## src/rtl/mips8_pkg.sv

```systemverilog
// Shared encodings for the multicycle MIPS-8 control path: FSM states, opcodes and mux selects.
// Constants only; no latency, no backpressure.
package mips8_pkg;

    localparam int OP_W_C = 6;
    localparam int ST_W_C = 4;

    typedef enum logic [ST_W_C-1:0] {
        S_FETCH1  = 4'd0,
        S_FETCH2  = 4'd1,
        S_FETCH3  = 4'd2,
        S_FETCH4  = 4'd3,
        S_DECODE  = 4'd4,
        S_MEMADR  = 4'd5,
        S_LBRD    = 4'd6,
        S_LBWR    = 4'd7,
        S_SBWR    = 4'd8,
        S_RTYPEEX = 4'd9,
        S_RTYPEWR = 4'd10,
        S_BEQEX   = 4'd11,
        S_JEX     = 4'd12,
        S_ADDIEX  = 4'd13,
        S_ADDIWR  = 4'd14
    } state_e;

    localparam logic [OP_W_C-1:0] OP_RTYPE = 6'b000000;
    localparam logic [OP_W_C-1:0] OP_J     = 6'b000010;
    localparam logic [OP_W_C-1:0] OP_BEQ   = 6'b000100;
    localparam logic [OP_W_C-1:0] OP_ADDI  = 6'b001000;
    localparam logic [OP_W_C-1:0] OP_LB    = 6'b100000;
    localparam logic [OP_W_C-1:0] OP_SB    = 6'b101000;

    localparam logic [1:0] ALUOP_ADD   = 2'b00;
    localparam logic [1:0] ALUOP_SUB   = 2'b01;
    localparam logic [1:0] ALUOP_FUNCT = 2'b10;

    localparam logic [1:0] ALUSRCB_REGB = 2'b00;
    localparam logic [1:0] ALUSRCB_ONE  = 2'b01;
    localparam logic [1:0] ALUSRCB_IMM  = 2'b10;
    localparam logic [1:0] ALUSRCB_BOFF = 2'b11;

    localparam logic [1:0] PCSRC_ALU    = 2'b00;
    localparam logic [1:0] PCSRC_ALUOUT = 2'b01;
    localparam logic [1:0] PCSRC_JUMP   = 2'b10;

    typedef struct packed {
        logic       memread;
        logic       memwrite;
        logic       iord;
        logic [3:0] irwrite;
        logic       alusrca;
        logic [1:0] alusrcb;
        logic [1:0] aluop;
        logic [1:0] pcsource;
        logic       pcwrite;
        logic       branch;
        logic       regwrite;
        logic       regdst;
        logic       memtoreg;
        logic       instr_done;
    } ctrl_t;

    function automatic logic is_legal_op(input logic [OP_W_C-1:0] o);
        return o inside {OP_RTYPE, OP_J, OP_BEQ, OP_ADDI, OP_LB, OP_SB};
    endfunction

endpackage

```

## src/rtl/mips8_control_decode.sv

```systemverilog
// State-to-control-word lookup for the MIPS-8 control FSM; purely combinational, zero latency.
// No backpressure; the unused state code decodes to an all-zero word.
module mips8_control_decode
    import mips8_pkg::*;
(
    input  state_e state,
    output ctrl_t  ctrl
);

    always_comb begin
        ctrl = '0;
        case (state)
            S_FETCH1: begin ctrl.memread = 1'b1; ctrl.irwrite = 4'b0001; ctrl.alusrcb = ALUSRCB_ONE; ctrl.pcwrite = 1'b1; end
            S_FETCH2: begin ctrl.memread = 1'b1; ctrl.irwrite = 4'b0010; ctrl.alusrcb = ALUSRCB_ONE; ctrl.pcwrite = 1'b1; end
            S_FETCH3: begin ctrl.memread = 1'b1; ctrl.irwrite = 4'b0100; ctrl.alusrcb = ALUSRCB_ONE; ctrl.pcwrite = 1'b1; end
            S_FETCH4: begin ctrl.memread = 1'b1; ctrl.irwrite = 4'b1000; ctrl.alusrcb = ALUSRCB_ONE; ctrl.pcwrite = 1'b1; end
            // Branch target is precomputed here so BEQEX can pick it from ALUOut.
            S_DECODE:  ctrl.alusrcb = ALUSRCB_BOFF;
            S_MEMADR:  begin ctrl.alusrca = 1'b1; ctrl.alusrcb = ALUSRCB_IMM; end
            S_LBRD:    begin ctrl.memread = 1'b1; ctrl.iord = 1'b1; end
            S_LBWR:    begin ctrl.regwrite = 1'b1; ctrl.memtoreg = 1'b1; ctrl.instr_done = 1'b1; end
            S_SBWR:    begin ctrl.memwrite = 1'b1; ctrl.iord = 1'b1; ctrl.instr_done = 1'b1; end
            S_RTYPEEX: begin ctrl.alusrca = 1'b1; ctrl.aluop = ALUOP_FUNCT; end
            S_RTYPEWR: begin ctrl.regwrite = 1'b1; ctrl.regdst = 1'b1; ctrl.instr_done = 1'b1; end
            S_BEQEX: begin
                ctrl.alusrca    = 1'b1;
                ctrl.aluop      = ALUOP_SUB;
                ctrl.pcsource   = PCSRC_ALUOUT;
                ctrl.branch     = 1'b1;
                ctrl.instr_done = 1'b1;
            end
            S_JEX:     begin ctrl.pcwrite = 1'b1; ctrl.pcsource = PCSRC_JUMP; ctrl.instr_done = 1'b1; end
            S_ADDIEX:  begin ctrl.alusrca = 1'b1; ctrl.alusrcb = ALUSRCB_IMM; end
            S_ADDIWR:  begin ctrl.regwrite = 1'b1; ctrl.instr_done = 1'b1; end
            default:   ctrl = '0;
        endcase
    end

endmodule

```

## src/rtl/mips8_multicycle_control.sv

```systemverilog
// Moore main-control FSM for the multicycle MIPS-8: 5-8 cycles per instruction, outputs follow state.
// No backpressure; op is sampled only in DECODE/MEMADR, zero only gates the branch PC write.
module mips8_multicycle_control
    import mips8_pkg::*;
#(
    parameter int OP_W = 6,
    parameter int ST_W = 4
) (
    input  logic            clock,
    input  logic            reset_n,
    input  logic [OP_W-1:0] op,
    input  logic            zero,
    output logic            memread,
    output logic            memwrite,
    output logic            iord,
    output logic [3:0]      irwrite,
    output logic            alusrca,
    output logic [1:0]      alusrcb,
    output logic [1:0]      aluop,
    output logic [1:0]      pcsource,
    output logic            pcen,
    output logic            regwrite,
    output logic            regdst,
    output logic            memtoreg,
    output logic            instr_done,
    output logic            illegal_op,
    output logic [ST_W-1:0] state
);

    state_e state_q, state_d;
    logic   illegal_q, illegal_d;
    ctrl_t  ctrl;
    logic   op_legal;

    assign op_legal = is_legal_op(op);

    always_comb begin
        state_d   = S_FETCH1;
        illegal_d = illegal_q;
        case (state_q)
            S_FETCH1:  state_d = S_FETCH2;
            S_FETCH2:  state_d = S_FETCH3;
            S_FETCH3:  state_d = S_FETCH4;
            S_FETCH4:  state_d = S_DECODE;
            S_DECODE: begin
                case (op)
                    OP_LB, OP_SB: state_d = S_MEMADR;
                    OP_RTYPE:     state_d = S_RTYPEEX;
                    OP_BEQ:       state_d = S_BEQEX;
                    OP_J:         state_d = S_JEX;
                    OP_ADDI:      state_d = S_ADDIEX;
                    default: begin
                        state_d   = S_FETCH1;
                        illegal_d = 1'b1;
                    end
                endcase
            end
            S_MEMADR:  state_d = (op == OP_LB) ? S_LBRD : S_SBWR;
            S_LBRD:    state_d = S_LBWR;
            S_RTYPEEX: state_d = S_RTYPEWR;
            S_ADDIEX:  state_d = S_ADDIWR;
            default:   state_d = S_FETCH1;
        endcase
    end

    always_ff @(posedge clock or negedge reset_n) begin
        if (!reset_n) begin
            state_q   <= S_FETCH1;
            illegal_q <= 1'b0;
        end else begin
            state_q   <= state_d;
            illegal_q <= illegal_d;
        end
    end

    mips8_control_decode u_decode (
        .state (state_q),
        .ctrl  (ctrl)
    );

    assign memread    = ctrl.memread;
    assign memwrite   = ctrl.memwrite;
    assign iord       = ctrl.iord;
    assign irwrite    = ctrl.irwrite;
    assign alusrca    = ctrl.alusrca;
    assign alusrcb    = ctrl.alusrcb;
    assign aluop      = ctrl.aluop;
    assign pcsource   = ctrl.pcsource;
    assign regwrite   = ctrl.regwrite;
    assign regdst     = ctrl.regdst;
    assign memtoreg   = ctrl.memtoreg;
    // zero only matters in BEQEX, the only state that raises branch.
    assign pcen       = ctrl.pcwrite | (ctrl.branch & zero);
    assign instr_done = ctrl.instr_done | ((state_q == S_DECODE) & ~op_legal);
    assign illegal_op = illegal_q;
    assign state      = state_q;

endmodule

```

## config.mk

```make
export PLATFORM = ihp-sg13g2
export DESIGN_NAME = mips8_multicycle_control
export DESIGN_NICKNAME = d
export VERILOG_FILES = /design/src/rtl/mips8_pkg.sv /design/src/rtl/mips8_control_decode.sv /design/src/rtl/mips8_multicycle_control.sv
export SDC_FILE = /design/constraint.sdc
export NUM_CORES = 1
export LEC_CHECK = 0
export BUFFER_PORTS_ARGS = -buffer_cell sg13g2_buf_1
export CORE_AREA = 24 24 87 90
export CTS_CLUSTER_DIAMETER = 150
export CTS_CLUSTER_SIZE = 8
export DETAILED_ROUTE_END_ITERATION = 8
export DIE_AREA = 0 0 111 114
export HOLD_SLACK_MARGIN = 0.05
export PLACE_DENSITY = 0.52
export SLEW_MARGIN = 20
export SYNTH_ARGS = -nofsm -noshare
export SYNTH_HDL_FRONTEND = slang
export SYNTH_HIERARCHICAL = 1
export SYNTH_SLANG_ARGS = --single-unit
```

## constraint.sdc

```tcl
create_clock -name clock -period 1.2 [get_ports clock]
set_clock_uncertainty 0.15 [all_clocks]
set_input_delay 0.06 -clock clock [delete_from_list [all_inputs] [get_ports clock]]
set_output_delay 0.06 -clock clock [all_outputs]
set_load 0.005 [all_outputs]
```

==> out/qor.yml <==
wl_mm: 2.85
ant_nets: 0
dp_hpwl_mm: 2.41
cts_sinks: 5
ir_worst_vdd_mv: 7.03
grt_max_degree: 9
synth_common_cells: "12 x nor2_1, 9 x nand2b_1, 7 x a21oi_1, 7 x inv_1, 7 x o21ai_1"
routed_via_density: 5.54
io_pins: 33
synth_cells: 86
p_leak_nw: 156
crit_required_ns: 1.06
fin_area_mm2: 0.00137
vias: 720
cp_max_fo: 5
syn_area_mm2: 0.00103
setup_violations: 0
pwr-share-comb_pct: 58.3
drive_gt1_share_pct: 13.1
yosysTopAreaCell: "dfrbpq_1"
io_buffers: 32
gp_congestion: 0.559
die_h_um: 114
ys_warn_count: 4
slew_violations: 0
period_needed_ns: 1.09
hold_path.class: "input pin to register"
drv_fanout: 0
status: "completed"
net-switching-power_mw: 0.437
wl_per_cell_um: 21.9
path_class: "register to register"
grt.total_usage_pct: 3.03
antenna_found_initial: 0
cts_buffers: 3
area_growth_pct: 34.0
post-route-period-util_pct: 91.0
place_area_mm2: 0.00126
diodes: 0
fp.dieW_um: 111
fin_setup_tns_ns: 0
yosysTopAreaCellShare_pct: 23.9
post-route-util_pct: 36.1
drc: 0
cp-end-kind: "register"
p_per_area_mw_per_mm2: 817
start_kind: "register"
grt_pass1_wl_mm: 4.39
num_rows: 16
h-tree-depth: 1
insertion_delay_ns: 0.14
cts_tree: "done"
firstDrtPassIters: 4
drtIter0Drc: 54
wl_metal2_mm: 1.24
synth.distinct_cells: 24
power_mw: 1.12
wl_metal3_mm: 1.61
pwr-share-clk_pct: 8.2
clk_pin_slew_worst_paths_ns: 0.04
layout.cells.non_filler: 130
num_tap_cells: 0
cts-root-buf: "buf_2"
max_freq_ghz: 0.916
synthTopCellsByArea: "dfrbpq_1 24%, nor2_1 8.5%, nand2b_1 8.0%, a21oi_1 6.2%, o21ai_1 6.2%"
p_sw_share_pct: 39.0
fill_cells: 261
cap_violations: 0
slew_headroom_pct: 94.2
synthFlopType: "dfrbpq_1"
cp.arrival_ns: 0.95
p_int_mw: 0.684
die-area_mm2: 0.0127
initial_core_util_pct: 27.0
pwr-share-seq_pct: 33.4
syn-num-nets: 95
grt_setup_unrepaired: "false"
grt-ovfl-total: 0
grt_pass1_vias: 720
core_area_mm2: 0.00380
ys_ff_latch: 5
syn_avg_cell_area_um2: 11.9
nNetsFinal: 140
final_hold_viol_count: 0
synth.most_common_cell: "nor2_1"
cts.path.max_buffers: 2
metal4_wirelength_um: 3
post-place-cells: 122
seq_area_frac_synth_pct: 23.9
tightest_slew_ns: 0.145
[through the flow]
step | setup WS (ns) | hold slack, ns
floorplan | 0.246 | 0.00701
global placement | 0.192 | 0.125
detailed placement | 0.148 | 0.125
finish | 0.108 | 0.0727
global route | 0.0268 | 0.0918
CTS | 0.0357 | 0.0740
[per-layer routing]
metal	vias to the layer above	track usage (%)	share of wire [%]
Metal3	2	5.60	57
Metal5	-	0	0
Metal2	335	6.63	43
Metal1	383	-	-
Metal4	0	0	0.11
[cells by family after synthesis]
logic type / Yosys count / share of synthesized area, %
buf+inv: 11 / 9.73
compound gates: 18 / 17.2
simple gates: 50 / 46.4
xor+xnor: 2 / 2.83
flops: 5 / 23.9
[flip-flops by register name, indices dropped and copies added, names as in the netlist]
name,count
illegal_op,1
state,4
[worst max-delay path, stage by stage (launching register included)]
cell and delay, ns:
dfrbpq_2 0.19, buf_2 0.09, buf_8 0.08, nor4_2 0.15
nand2_1 0.08, or3_1 0.15, a21oi_1 0.08
[path summary, 6_finish.rpt]
kind / cells after the start / startpoint / end / slack [ns]
max in group asynchronous: 2 / reset_n / state[0] / 0.47
max: 6 / state[3] / state[3] / 0.11
min reg2reg: 1 / illegal_op / illegal_op / 0.13
min in group asynchronous: 2 / reset_n / state[1] / 0.41
max reg2reg: 6 / state[3] / state[3] / 0.11
min: 3 / op[5] / state[3] / 0.07
[cell usage in the layout (no fill, tap or decap), types with 2 or more instances in the layout]
| cell type | n |
|---|---|
| buf_1 | 37 |
| nor2_1 | 12 |
| inv_1 | 8 |
| nand2b_1 | 8 |
| o21ai_1 | 7 |
| a21oi_1 | 7 |
| nor3_1 | 6 |
| buf_2 | 6 |
| nand2_1 | 5 |
| nor2b_1 | 4 |
| dfrbpq_2 | 4 |
| a21o_1 | 3 |
| nand3b_1 | 2 |
| nor3_2 | 2 |
| and4_1 | 2 |
| nand4_1 | 2 |
| or2_1 | 2 |
| buf_4 | 2 |
[what timing repair did]
action	4_1_cts	5_1_grt
endpoints found under the setup margin	2	4
hold buffers	1	0
setup buffers	0	3
resized for setup	1	7
hold endpoints to repair	5	0
[power groups by stage]
stage	combinational, mW	sequential, mW	clock, mW
after floorplan	0.355	0.391	0
after global placement	0.611	0.372	0
after detailed placement	0.607	0.376	0
after CTS	0.612	0.376	0.0932
after global routing	0.737	0.386	0.101
final	0.654	0.375	0.0924
[cell type report]
cell class / count / area, µm² / share of cell area [%]
clock buffers: 3 / 27.2 / 1.98
clock inverters: 1 / 5.44 / 0.396
multi-input cells: 70 / 686 / 49.9
inverters: 7 / 38.1 / 2.77
flip-flops and latches: 5 / 252 / 18.4
repair buffers: 44 / 365 / 26.6
Power figures use the tool's default switching activity.
